<file path="src/rtl/spi_slave_mode_sync.sv">
// SPI register-access slave, fully in the clk domain. SCK/SS_N/MOSI are
// oversampled and SCK edges are found in logic; frame = RW, address, data.
//
// state | meaning
// IDLE  | waiting for a synchronised ss_n falling edge
// CMD   | shifting in RW and address bits
// DATA  | shifting data in on sample edges, read data out on shift edges
// DONE  | frame complete, SCK ignored until ss_n rises
module spi_slave_mode_sync #(
    parameter int ADDR_W = 4,
    parameter int DATA_W = 8,
    parameter int CPOL   = 0,
    parameter int CPHA   = 0
) (
    input  logic              clk,
    input  logic              rst,
    input  logic              sck,
    input  logic              ss_n,
    input  logic              mosi,
    output logic              miso,
    output logic              miso_oe,
    output logic              wr_en,
    output logic              rd_en,
    output logic [ADDR_W-1:0] addr,
    output logic [DATA_W-1:0] wr_data,
    input  logic [DATA_W-1:0] rd_data,
    output logic              frame_err,
    output logic              busy
);

    localparam int FRAME = 1 + ADDR_W + DATA_W;
    localparam int CNT_W = $clog2(FRAME + 1);
    // Shift register only needs to hold the larger of {RW,addr} and data.
    localparam int SH_W  = (DATA_W > ADDR_W + 1) ? DATA_W : ADDR_W + 1;
    localparam logic [CNT_W-1:0] CNT_ADDR = CNT_W'(ADDR_W + 1);
    localparam logic [CNT_W-1:0] CNT_LAST = CNT_W'(FRAME);
    localparam logic SCK_IDLE    = (CPOL != 0);
    localparam logic SAMPLE_RISE = (CPOL == CPHA);

    typedef enum logic [1:0] {IDLE, CMD, DATA, DONE} state_t;

    state_t            state_q, state_d;
    logic [2:0]        sck_s_q, ss_s_q;
    logic [1:0]        mosi_s_q;
    logic [CNT_W-1:0]  cnt_q, cnt_d;
    logic [SH_W-2:0]   shift_q, shift_d;
    logic [SH_W-1:0]   shift_w;
    logic              rw_q, rw_d;
    logic [ADDR_W-1:0] addr_q, addr_d;
    logic [DATA_W-1:0] wr_data_q, wr_data_d;
    logic [DATA_W-1:0] tx_q, tx_d;
    logic              miso_q, miso_d;
    logic              wr_en_q, wr_en_d;
    logic              rd_en_q, rd_en_d;
    logic              ld_q, ld_d;
    logic              frame_err_q, frame_err_d;

    logic sck_rise, sck_fall, sample_edge, shift_edge, ss_fall, ss_rise;

    // Synchronisers plus edge-detect stage. ss_n resets to "low" so that a
    // select already held low across reset never looks like a fresh fall.
    always_ff @(posedge clk) begin
        if (rst) begin
            sck_s_q  <= {3{SCK_IDLE}};
            ss_s_q   <= 3'b000;
            mosi_s_q <= 2'b00;
        end else begin
            sck_s_q  <= {sck_s_q[1:0], sck};
            ss_s_q   <= {ss_s_q[1:0], ss_n};
            mosi_s_q <= {mosi_s_q[0], mosi};
        end
    end

    assign sck_rise    = sck_s_q[1] & ~sck_s_q[2];
    assign sck_fall    = ~sck_s_q[1] & sck_s_q[2];
    assign sample_edge = SAMPLE_RISE ? sck_rise : sck_fall;
    assign shift_edge  = SAMPLE_RISE ? sck_fall : sck_rise;
    assign ss_fall     = ~ss_s_q[1] & ss_s_q[2];
    assign ss_rise     = ss_s_q[1] & ~ss_s_q[2];
    assign shift_w     = {shift_q, mosi_s_q[1]};

    // Frame state register and datapath registers.
    always_ff @(posedge clk) begin
        if (rst) begin
            state_q     <= IDLE;
            cnt_q       <= '0;
            shift_q     <= '0;
            rw_q        <= 1'b0;
            addr_q      <= '0;
            wr_data_q   <= '0;
            tx_q        <= '0;
            miso_q      <= 1'b0;
            wr_en_q     <= 1'b0;
            rd_en_q     <= 1'b0;
            ld_q        <= 1'b0;
            frame_err_q <= 1'b0;
        end else begin
            state_q     <= state_d;
            cnt_q       <= cnt_d;
            shift_q     <= shift_d;
            rw_q        <= rw_d;
            addr_q      <= addr_d;
            wr_data_q   <= wr_data_d;
            tx_q        <= tx_d;
            miso_q      <= miso_d;
            wr_en_q     <= wr_en_d;
            rd_en_q     <= rd_en_d;
            ld_q        <= ld_d;
            frame_err_q <= frame_err_d;
        end
    end

    // Next-state, strobe and shift logic; an ss_n rise beats any SCK edge.
    always_comb begin
        state_d     = state_q;
        cnt_d       = cnt_q;
        shift_d     = shift_q;
        rw_d        = rw_q;
        addr_d      = addr_q;
        wr_data_d   = wr_data_q;
        tx_d        = tx_q;
        miso_d      = 1'b0;
        wr_en_d     = 1'b0;
        rd_en_d     = 1'b0;
        ld_d        = rd_en_q;
        frame_err_d = 1'b0;
        case (state_q)
            IDLE: begin
                if (ss_fall) begin
                    state_d = CMD;
                    cnt_d   = '0;
                    shift_d = '0;
                    tx_d    = '0;
                end
            end
            CMD: begin
                if (ss_rise) begin
                    state_d     = IDLE;
                    frame_err_d = 1'b1;
                end else if (sample_edge) begin
                    shift_d = shift_w[SH_W-2:0];
                    cnt_d   = cnt_q + 1'b1;
                    if (cnt_d == CNT_ADDR) begin
                        rw_d    = shift_w[ADDR_W];
                        addr_d  = shift_w[ADDR_W-1:0];
                        rd_en_d = ~shift_w[ADDR_W];
                        state_d = DATA;
                    end
                end
            end
            DATA: begin
                miso_d = miso_q;
                if (ss_rise) begin
                    state_d     = IDLE;
                    frame_err_d = 1'b1;
                    miso_d      = 1'b0;
                end else begin
                    // Load cannot collide with a shift edge given the
                    // minimum SCK phase length.
                    if (ld_q) begin
                        tx_d = rd_data;
                    end else if (shift_edge) begin
                        miso_d = tx_q[DATA_W-1];
                        tx_d   = tx_q << 1;
                    end
                    if (sample_edge) begin
                        shift_d = shift_w[SH_W-2:0];
                        cnt_d   = cnt_q + 1'b1;
                        if (cnt_d == CNT_LAST) begin
                            wr_en_d = rw_q;
                            if (rw_q) begin
                                wr_data_d = shift_w[DATA_W-1:0];
                            end
                            state_d = DONE;
                            miso_d  = 1'b0;
                        end
                    end
                end
            end
            DONE: begin
                if (ss_rise) begin
                    state_d = IDLE;
                end
            end
            default: state_d = IDLE;
        endcase
    end

    assign miso      = miso_q;
    assign busy      = (state_q != IDLE);
    assign miso_oe   = busy;
    assign wr_en     = wr_en_q;
    assign rd_en     = rd_en_q;
    assign addr      = addr_q;
    assign wr_data   = wr_data_q;
    assign frame_err = frame_err_q;

endmodule

</file>
<file path="config.mk">
export PLATFORM = asap7
export DESIGN_NAME = spi_slave_mode_sync
export DESIGN_NICKNAME = d
export VERILOG_FILES = /design/src/rtl/spi_slave_mode_sync.sv
export SDC_FILE = /design/constraint.sdc
export NUM_CORES = 1
export LEC_CHECK = 0
export ABC_AREA = 1
export BUFFER_PORTS_ARGS = -buffer_cell BUFx2_ASAP7_75t_R
export CORE_MARGIN = 3
export CORE_UTILIZATION = 45
export CORNER = BC
export CTS_CLUSTER_DIAMETER = 40
export DETAILED_ROUTE_END_ITERATION = 8
export HOLD_SLACK_MARGIN = 8.0
export PLACE_DENSITY = 0.66
export SETUP_SLACK_MARGIN = 5.0
export SYNTH_ARGS = -nofsm -noshare
export SYNTH_HDL_FRONTEND = slang
export SYNTH_SLANG_ARGS = --single-unit
</file>
<file path="constraint.sdc">
# times in ps, capacitances in fF
create_clock -name clk -period 208 [get_ports clk]
set_input_delay 20.8 -clock clk [delete_from_list [all_inputs] [get_ports clk]]
set_output_delay 20.8 -clock clk [all_outputs]
set_load 5 [all_outputs]
</file>
## Yosys cells after proc, flatten, opt, wreduce, memory -nomap -nowiden

Cells that the tools add are included.

- Equal/unequal tests: 15
- $add $sub $neg: 1
- Bitwise operators: 16
- Reductions and logical operators: 14
- Muxes and demuxes: 27

Operators with widths:

| operator | number |
|---|---|
| two-way mux 8 bit | 4 |
| two-way mux 7 bit | 3 |
| two-way mux 2 bit | 8 |
| case mux 8 bit (2 select lines) | 1 |
| inequality test 3 bit, second input constant | 5 |
| case mux 7 bit (2 select lines) | 1 |
| two-way mux 4 bit | 3 |
| inverter 1 bit | 12 |
| AND reduction 4 bit | 3 |
| OR reduction 5 bit | 2 |
| inequality test 2 bit, second input constant | 4 |
| case mux 2 bit (4 select lines) | 1 |
| case mux 4 bit (2 select lines) | 1 |
| AND reduction 6 bit | 1 |
| nonzero test 2 bit | 3 |
| two-way mux 1 bit | 5 |
| AND reduction 5 bit | 1 |
| adder 4 x 1 -> 4 bit, second input constant | 1 |
| bitwise AND 1 bit | 4 |
| == test 2 bit, second input constant | 2 |
| == test 4 x 3 -> 1 bit, second input constant | 1 |
| == test 4 bit, second input constant | 1 |
| OR reduction 2 bit | 2 |
| OR reduction 3 bit | 1 |
| 3 further kinds | 3 |

- Word-level logic and storage cells: 88
- Output and inout bits: 18
- Input port bits: 13
- Flip-flop bits (word level): 47

## Depth between registers and ports, before layout

Gate-level depths: netlist of run 1.

- Word-level depth: 6
- Depth in mapped cells: 9
- Gate-level depth less buffers: 9

## Least setup slack after synthesis of run 1

Ideal clock, no wire load.

- Kind: register -> register
- Start point: register state_q[0]
- End point: register cnt_q[2]
- Required time: 192.7 ps
- Library setup time: 15.3 ps
- Cell stages (with the launch flop): 9
- Buffers on the path: 0
- Arrival: 182.7 ps
- Setup slack: 10.0 ps
- Clock period less this slack: 198.0 ps
- Path through: DFFHQNx1 INVx2 NAND2x2 AOI21x1 NAND2x2 NAND2x2 INVx5 OA21x2 NOR2x2

- Cells in the longest elaborated chain, start to end: 4
- Elaborated cells between the ends (all ways): 10
- Those cells by class: eq/ne (5); mux (1); reduce/logical (4)

Ends and longest elaborated chain:

| what | line | text |
|---|---|---|
| from (decl) | 42 | `state_t state_q, state_d;` |
| from (signal assigned) | 98 | `state_q <= state_d;` |
| == test 2 bit or == test 2 x 1 -> 1 bit (tied branches) | 127 | `case (state_q)` |
| OR reduction 2 bit (no source line) | - |  |
| inequality test 2 bit (no source line), or another cell as far along | - |  |
| AND reduction 4 bit (no source line) | - |  |
| to (signal assigned) | 99 | `cnt_q <= cnt_d;` |
| to (decl) | 45 | `logic [CNT_W-1:0] cnt_q, cnt_d;` |

Parallel ways exist; a longest one is shown, timed or not.
A chain may end at the register's enable or synchronous reset.

## Worst setup path in the final report of run 1

- Start point: register state_q[1]
- End point: output busy

- Cells in the longest elaborated chain, start to end: 1

Ends and longest elaborated chain:

| what | line | text |
|---|---|---|
| nonzero test 2 bit | 190 | `assign busy = (state_q != IDLE);` |
| to (decl) | 28 | `output logic busy` |

No other way between the ends.

==> out/metrics.csv, run 1 <==
metric;value;unit
syn_avg_cell_area;0.125;um2
area_growth;18.7;%
synth_nets;275;
crit_family;flip-flops;
gp_congestion;0.524;
fin_crit;191;ps
wl_per_cell;1.50;um
syn_inst;262;
cts_buffers;5;
wl;570;um
crit_buf_inv;1;
relSlewSlack;80.4;%
fin_tns_setup;0;ps
finalNetCount;331;
cts-root-buf;BUFx2;
grt_use_m2;7.87;%
drt-initial-drc-count;40;
first_global_vias;1990;
synth-warning-count;1;
synth-xor-area-share;0.489;%
hold_viol;0;
avgViaCountPerCell;5.60;
grt_max_degree;19;
clockBufferDepth;2;
clkTransAtPathRegs;30;ps
final_core_util;56.7;%
htree_levels;2;
worstMarginPinSlew;62.6;ps
clk_latency;41;ps
cts_tree;done;
cp_max_fo;7;
drc_errors;0;
grt_overflow;0;
peakVddDrop;3770;uV
core;68.7;um2
grt_util_all_layers;3.44;%
final_area;39.0;um2
min_period_over_period;92.1;%
placement.cell_area;37.2;um2
layout-drive-gt1-share;35.4;%
ioPinCount;31;
synth-simple-area-share;21.9;%
synth-seq-cells;47;
start_util;47.8;%
synth_cell_types;25;
clock.fmax;5220;MHz
synth_compound_area_share;25.9;%
diodes;0;
required;187;ps
maxCapViolCount;0;
die_y;14.5;um
yosysSeqAreaShare;41.8;%
setup_viol_count_final;0;
io_buffers;30;
power.density;19200;nW/um2
cp_cell_sequence;NAND2x1 > BUFx2;
grtUsagem4;1.79;%
max_stage_delay;60;ps
post-cts-setup-buffer-count;0;
busiest_layer;M2;
cp.arrival;171;ps
clock_sinks;47;
critPathLaunchType;flip-flop;
synth_comb_area_leader;compound AO/OA/AOI/OAI gates;
synthAdderAreaFrac;0;%
grt_pass1_wl;945;um
fin_hold_ws;11.7;ps
critPathKind;reg2out;
die_area;211;um2
grt_setup_unrepaired;no;
num_vias;2123;
die_x;14.5;um
fin_skew;3.53;ps
drv_slew;0;
dpl.hpwl;454;um
grt_use_m3;5.93;%
leakagePower;24.2;nW
endpoint_kind;output port;
ant_nets;0;
rows;30;
fill_cells;397;
critPathSlowestCell;DFFHQNx1;
status;finished, final reports clean;
synth.cell_area;32.8;um2
hold_path.class;in2reg;
drt_pass1_iterations;4;
## layout make-up
type                       count  area [um2]  area share, %
multi-input combinational    153        15.9           40.8
clock buffer                   8       0.671           1.72
inverter                      53        2.48           6.36
sequential                    47        13.7           35.2
tap                           60        1.75           4.49
timing repair buffer          58        4.48           11.5
## synth_stat cells (all sizes together)
master	number	share of area [%]
INV	53	7.6
DFFHQN	47	42
NOR2	36	10
AOI21	24	8.5
OA21	24	7.5
OAI21	22	7.8
NAND2	12	4.1
AND3	10	2.7
BUF	9	2.3
AO21	8	2.1
AND2	6	1.6
OR4	6	1.9
AND4	1	0.31
NAND3	1	0.49
NOR3	1	0.49
OR2	1	0.27
XOR2	1	0.49
## cell families after synthesis
kind of cell | after synthesis
and+or+nand+nor | 74
xor gates and xnor gates | 1
buffers and inverters | 62
AOI/OAI and AO/OA | 78
DFF | 47
## state kept, by name, summed over array words and instances (netlist names)
signal and cells:
miso 1, wr_en 1, wr_data 8, addr 4
cnt_q 4, tx_q 8, shift_q 7, mosi_s_q 2
ss_s_q 3, rw_q 1, ld_q 1, frame_err 1
sck_s_q 3, rd_en 1, state_q 2
## layer usage
layer | vias up | routed length [um] | part of all wire, %
M5 | 0 | 25 | 4.4
M6 | 0 | 0 | 0
M7 | - | 0 | 0
M2 | 1102 | 251 | 44
M4 | 19 | 46 | 8.1
M1 | 939 | - | -
M3 | 63 | 246 | 43
## metrics by stage
stage	cells	power [mW]	setup slack [ps]
floorplan	262	0.556	9.97
global placement	356	0.585	22.4
detailed placement	356	0.585	20.8
CTS	379	0.750	16.5
global route	379	0.772	8.28
finish	379	0.746	16.5
## final timing paths
| path | start | depth (start not counted) | slack (ps) | to |
|---|---|---|---|---|
| worst min register to register | ss_s_q[0] | 1 | 35 | ss_s_q[1] |
| worst max-delay path | state_q[1] | 2 | 17 | busy |
| worst min-delay path | rst | 3 | 12 | ss_s_q[1] |
| worst max register to register | ss_s_q[1] | 7 | 18 | tx_q[6] |
## where the power goes
group	internal (mW)	total, mW	switching (mW)	leakage [nW]
combinational	0.0813	0.204	0.123	16.0
clock	0.0618	0.169	0.107	0.435
sequential	0.360	0.373	0.0133	7.72
total	0.503	0.746	0.243	24.2
## cell usage in the layout, fill, tap and decap left out, types with 2 or more instances in the layout
cell type	synthesis	layout
AND3x1	10	10
AND2x2	6	6
INVx1	47	47
NOR2x1	33	33
OAI21x1	22	22
BUFx3	2	12
NAND2x1	7	7
OR4x1	5	5
AO21x1	8	8
OA21x2	24	24
NAND2x2	5	5
AOI21x1	24	24
NOR2x2	3	3
BUFx4f	0	2
BUFx2	6	51
DFFHQNx1	47	47
INVx2	4	4
## tightest hold or removal path, delay by kind of cell
family / cells / cell delay [ps]
simple gates: 1 / 10
buf+inv: 2 / 34
## timing repair
action,4_1_cts,5_1_grt
hold buffers,15,0
gates resized for setup,0,0
hold endpoints to repair,19,0
endpoints found under the setup margin,0,0
No activity file was read; power rests on OpenSTA's default activity.
==> run 2, diff against run 1 <==
- ABC_AREA: 1 -> default
==> run 2 against run 1 <==
  * Power fell by 18%
  * Cell area fell by 4.1%
  * Largest power group unchanged
  * Clock skew is 0.57 ps higher
  * Wire length is 0.18% lower
  * Clock power grew 35%
==> out/metrics.csv, run 2 <==
metric;value;unit;change
clock_sinks;47;;unchanged
avgViaCountPerCell;5.79;;was 5.60
crit_cells;6;;was 2
clk_latency;42;ps;was 41 ps
die_x;14.5;um;about the same
worstMarginPinSlew;92.9;ps;was 62.6 ps
drt_pass1_iterations;2;;was 4
p_clk_share;37.4;%;was 22.7%
critPathLaunchType;flip-flop;;unchanged
cts_resized;0;;unchanged
diodes;0;;unchanged
drt-initial-drc-count;37;;was 40
relSlewSlack;71.0;%;was 80.4%
synth_top_cells_by_count;DFFHQNx1 (47), INVx1 (44), NAND2x1 (38);;was DFFHQNx1 (47), INVx1 (47), NOR2x1 (33)
ant_nets;0;;unchanged
fin_crit;196;ps;was 191 ps
synth-warning-count;1;;unchanged
synth.most_common_cell;DFFHQNx1;;
rr_endpoint;tx_q[0];;was tx_q[6]
max_stage_delay;56;ps;was 60 ps
clock.fmax;5090;MHz;was 5220 MHz
ctsHoldBuffers;7;;was 15
crit-reg2reg-launch;state_q[0];;was ss_s_q[1]
endpoint_kind;flip-flop;;was output port
fin_tns_setup;0;ps;unchanged
grt_max_degree;28;;was 19
start_util;47.6;%;was 47.8%
drc_errors;0;;unchanged
final_core_util;54.4;%;was 56.7%
drv_slew;0;;unchanged
cp.arrival;225;ps;was 171 ps
final_common_cell;DFFHQNx1;;was BUFx2
maxCapViolCount;0;;unchanged
required;237;ps;was 187 ps
swShare;23.7;%;was 32.6%
synth_cell_types;31;;was 25
critPathSlowestCell;DFFHQNx1;;unchanged
synth.cell_area;32.7;um2;was 32.8 um2
rows;30;;unchanged
layout-drive-gt1-share;32.5;%;was 35.4%
cts_tree;done;;unchanged
min_period_over_period;94.4;%;was 92.1%
crit_family;simple AND/OR/NAND/NOR gates;;was flip-flops
syn_inst;258;;was 262
setup_viol_count_final;0;;unchanged
wl_per_cell;1.60;um;was 1.50 um
dpl.hpwl;417;um;was 454 um
finalNetCount;307;;was 331
fin_skew;4.10;ps;was 3.53 ps
critPathKind;reg2reg;;was reg2out
synth_nets;271;;was 275
synthFlopType;DFFHQNx1;;unchanged
core;68.7;um2;unchanged
grt_setup_unrepaired;no;;unchanged
synth.top_cells.by_area;DFFHQNx1 (42%), NAND2x1 (10%), AOI21x1 (6.1%), INVx1 (5.9%), OA211x2 (5.0%);;was DFFHQNx1 (42%), NOR2x1 (8.8%), AOI21x1 (8.5%), OAI21x1 (7.8%), OA21x2 (7.5%)
netSwitchingPower;0.145;mW;was 0.243 mW
reg2reg_depth;6;;was 7
cts-root-buf;BUFx2;;unchanged
yosysSeqAreaShare;41.9;%;was 41.8%
crit_buf_inv;1;;unchanged
total_power;0.610;mW;was 0.746 mW
ioPinCount;31;;unchanged
yosys.area.top_type;DFFHQNx1;;unchanged
hold_path.class;in2reg;;unchanged
worstSetupEndpoint;tx_q[0];;was busy
yosysTopAreaCellShare;41.9;%;was 41.8%
htree_levels;2;;unchanged
cts_buffers;5;;unchanged
wl;569;um;was 570 um
leakagePower;23.9;nW;was 24.2 nW
clkTransAtPathRegs;34;ps;was 30 ps
cp_max_fo;16;;was 7
pwr-share-seq;56.4;%;was 50.0%
syn_avg_cell_area;0.127;um2;was 0.125 um2
clockBufferDepth;2;;unchanged
io_buffers;30;;unchanged
die_y;14.5;um;about the same
multi_input_area;15.2;um2;was 15.9 um2
peakVddDrop;3430;uV;was 3770 uV
gp_congestion;0.515;;was 0.524
fill_cells;394;;was 397
power.density;16300;nW/um2;was 19200 nW/um2
fin_hold_ws;10.2;ps;was 11.7 ps
internal_power;0.465;mW;was 0.503 mW
status;finished, final reports clean;;unchanged
area_growth;14.3;%;was 18.7%
synth-seq-cells;47;;unchanged
rrSetupSlack;12;ps;was 18 ps
die_area;211;um2;about the same
grt_pass1_wl;929;um;was 945 um
grt_overflow;0;;unchanged
post-cts-setup-buffer-count;0;;unchanged
area.sequential;13.7;um2;unchanged
grt_util_all_layers;3.34;%;was 3.44%
first_global_vias;2000;;was 1990
cp_cell_sequence;AND2x4 > INVx5 > OR3x1 > OA21x2 > OR4x1 > AOI21x1;;was NAND2x1 > BUFx2
layout_common_cells;DFFHQNx1 (47), INVx1 (44), BUFx2 (43);;was BUFx2 (51), INVx1 (47), DFFHQNx1 (47)
async_flop_share;0;%;unchanged
p_comb_share;6.2;%;was 27.4%
startpoint;state_q[0];;was state_q[1]
num_vias;2054;;was 2123
hold_viol;0;;unchanged
-- run 2: cell count changes in the layout (fill, tap and decap cells not counted), sizes merged, moves of 3 or more --
cell    change
AND3        -3
AO21        -3
AOI21       -7
AOI211      +3
BUF        -13
INV         -5
NAND2      +26
NOR2       -27
OA21       -13
OA211      +14
OAI21      -22
OR3        +16
-- run 2: layer usage --
layer  wire [um]  global-route usage [%]
M2           260                    7.91
M5            11                   0.737
M3           246                    5.81
M7             0                       0
M4            51                    1.84
M6             0                       0
-- run 2: final cells by class --
| type | instances | share of cell area (%) |
|---|---|---|
| multi-input cells | 147 | 40.7 |
| flip-flops and latches | 47 | 36.7 |
| repair buffers | 46 | 9.48 |
| well taps | 60 | 4.68 |
| clock inverters | 1 | 0.312 |
| inverters | 47 | 5.78 |
| clock buffers | 7 | 2.34 |
-- run 2: kinds of logic after synthesis --
group / count (synthesis) / share of synthesized area (%)
AOI/OAI and AO/OA: 56 / 21.1
xor gates and xnor gates: 1 / 0.491
DFF: 47 / 41.9
and+or+nand+nor: 90 / 25.0
buffers and inverters: 64 / 11.5
-- run 2: worst min-delay path by stage --
stage / start / end / slack (ps) / cells past startpoint
2_1_floorplan: mosi / mosi_s_q[0] / 23 / 1
3_3_place_gp: ss_s_q[0] / ss_s_q[1] / 33 / 1
3_5_place_dp: ss_s_q[0] / ss_s_q[1] / 33 / 1
4_1_cts: mosi / mosi_s_q[0] / 9 / 4
5_1_grt: mosi / mosi_s_q[0] / 8 / 4
6_report: mosi / mosi_s_q[0] / 10 / 4
-- run 2: metrics by stage --
step	area [um2]	cells	worst slack (ps)
3_5_place_dp	35.9	340	20.9
3_3_place_gp	35.9	340	22.6
4_1_cts	37.4	355	12.3
5_1_grt	37.4	355	8.03
2_1_floorplan	32.7	258	15.9
6_report	37.4	355	11.6
-- run 2: power groups by stage --
stage	clock network, mW	logic (mW)	registers (mW)
finish	0.228	0.0379	0.344
global route	0.240	0.0399	0.345
CTS	0.230	0.0381	0.344
detailed placement	0	0.0351	0.357
global placement	0	0.0351	0.357
floorplan	0	0.0292	0.357
-- run 2: worst reg2reg max path: cells and delay by family (launching register included) --
kind	cells	stage delay [ps]
simple gates	3	79
compound gates	2	39
buf+inv	1	9
flops	1	56
==> run 3, diff against run 2 <==
- CORE_UTILIZATION: 45 -> 58
- PLACE_DENSITY: 0.66 -> 0.81
- TNS_END_PERCENT: default -> 5
- clock period: 208 -> 200 ps (I/O delays scaled with it)
==> run 3 against run 2 <==
  * Register-to-register slack worse by 2 ps
  * Sequential share of layout area is 0.11 points lower
  * Global-route usage is 0.63 points higher
  * Largest power group unchanged
  * Highest routed layer unchanged
  * Cell count is 1.1% lower
  * Clock power is 3% higher
  * Power is 3.9% higher
  * Sequential power is 4% higher
  * Combinational power is 7.7% higher
  * Setup slack worse by 1.6 ps
==> out/metrics.csv, run 3 (synthesized netlist as in run 2, its figures left out) <==
metric;value;unit;change
ioPinCount;31;;unchanged
start_util;62.5;%;was 47.6%
clock.fmax;5260;MHz;was 5090 MHz
routedLengthm2;240;um;was 260 um
avgViaCountPerCell;5.99;;was 5.79
ant_nets;0;;unchanged
critPathKind;reg2reg;;unchanged
htree_levels;2;;unchanged
area_growth;14.7;%;was 14.3%
core;52.3;um2;was 68.7 um2
total_power;0.634;mW;was 0.610 mW
fin_crit;190;ps;was 196 ps
cp_cell_sequence;INVx1 > OA211x2 > AND2x2 > OR3x1 > AOI21x1;;was AND2x4 > INVx5 > OR3x1 > OA21x2 > OR4x1 > AOI21x1
die_x;13.5;um;was 14.5 um
m3RoutedLength;264;um;was 246 um
status;finished, final reports clean;;unchanged
hold_viol;0;;unchanged
cts_tree;done;;unchanged
drt-initial-drc-count;90;;was 37
fin_skew;3.69;ps;was 4.10 ps
required;229;ps;was 237 ps
num_vias;2104;;was 2054
grt_util_all_layers;3.96;%;was 3.34%
layout_common_cells;DFFHQNx1 (47), INVx1 (44), BUFx2 (43);;unchanged
layout-drive-gt1-share;33.4;%;was 32.5%
hold_path.class;in2reg;;unchanged
rrSetupSlack;10;ps;was 12 ps
final_common_cell;DFFHQNx1;;unchanged
cp_max_fo;14;;was 16
grt_max_degree;28;;unchanged
max_stage_delay;50;ps;was 56 ps
first_global_vias;2011;;was 2000
clock_sinks;47;;unchanged
power.density;16900;nW/um2;was 16300 nW/um2
crit-reg2reg-launch;sck_s_q[1];;was state_q[0]
die_area;182;um2;was 211 um2
dr_wl_m4;55;um;was 51 um
critPathSlowestCell;DFFHQNx1;;unchanged
cts_buffers;5;;unchanged
die_y;13.5;um;was 14.5 um
clkTransAtPathRegs;33;ps;was 34 ps
clk_latency;42;ps;about the same
cts-root-buf;BUFx2;;unchanged
io_buffers;30;;unchanged
grt_setup_unrepaired;no;;unchanged
worstSetupEndpoint;shift_q[4];;was tx_q[0]
dpl.hpwl;427;um;was 417 um
gp_congestion;0.514;;was 0.515
dp_cells;334;;was 340
cp.arrival;220;ps;was 225 ps
cts_resized;0;;unchanged
rr_endpoint;shift_q[4];;was tx_q[0]
wl_per_cell;1.62;um;was 1.60 um
min_period_over_period;95.0;%;was 94.4%
diodes;0;;unchanged
drv_slew;0;;unchanged
grt_pass1_wl;955;um;was 929 um
rows;26;;was 30
setup_viol_count_final;0;;unchanged
relSlewSlack;71.9;%;was 71.0%
fin_tns_setup;0;ps;unchanged
startpoint;sck_s_q[1];;was state_q[0]
finalNetCount;311;;was 307
clockBufferDepth;2;;unchanged
drc_errors;0;;unchanged
leakagePower;24.5;nW;was 23.9 nW
peakVddDrop;5050;uV;was 3430 uV
grt_overflow;0;;unchanged
drt_pass1_iterations;2;;unchanged
endpoint_kind;flip-flop;;unchanged
maxCapViolCount;0;;unchanged
worstMarginPinSlew;90.1;ps;was 92.9 ps
wl;568;um;was 569 um
critPathLaunchType;flip-flop;;unchanged
layout.cells.non_filler;351;;was 355
hold_path_depth;4;;unchanged
reg2reg_depth;5;;was 6
[run 3: cell types whose count changed in the layout (fill, tap and decap cells not counted), sizes merged]
| cell | previous run | this run |
|---|---|---|
| BUF | 53 | 57 |
[run 3: critical path: cells and delay by family (launching register included)]
family                 cells  cell delay (ps)
AND/OR/NAND/NOR            2               59
flip-flops                 1               50
AO/OA/AOI/OAI              2               47
buffers and inverters      1               17
[run 3: area by class of cell]
class | instances | area (um2)
Multi-Input combinational cell | 147 | 15.2
Fill cell | 295 | 14.8
Inverter | 47 | 2.16
Timing Repair Buffer | 50 | 3.89
Clock inverter | 1 | 0.117
Sequential cell | 47 | 13.7
Tap cell | 52 | 1.52
Clock buffer | 7 | 0.875
[run 3: worst min-delay path by stage]
stage	from	to	slack, ps
floorplan	mosi	mosi_s_q[0]	22
finish	sck	sck_s_q[0]	10
global route	mosi	mosi_s_q[0]	9
global placement	sck_s_q[0]	sck_s_q[1]	33
CTS	mosi	mosi_s_q[0]	10
detailed placement	ss_s_q[0]	ss_s_q[1]	33
[run 3: power breakdown]
part           switching (mW)  internal, mW  total [mW]
sequential            0.00255         0.355       0.357
clock                   0.123         0.112       0.235
combinational          0.0236        0.0172      0.0408
total                   0.149         0.485       0.634
[run 3: what timing repair did]
action	CTS	global route
endpoints found under the setup margin	0	1
endpoints found under the hold margin	4	0
setup buffers	0	2
hold buffers	7	0
[run 3: per-stage QoR]
step	setup slack, ps	area [um2]	utilization [%]	hold slack [ps]
finish	9.96	37.5	71.6	10.0
global route	5.21	37.5	71.6	9.17
CTS	9.28	37.3	71.3	9.60
detailed placement	12.9	35.8	68.4	33.4
global placement	13.9	35.8	68.4	32.9
floorplan	7.86	32.7	-	22.2
[run 3: metal layers]
layer	GRT usage, %	up-vias	part of all wire, %
M7	0	-	0
M6	0	0	0
M5	0.932	0	1.4
M4	2.10	15	9.7
M3	7.29	75	46
M2	8.97	1100	42
M1	-	914	-
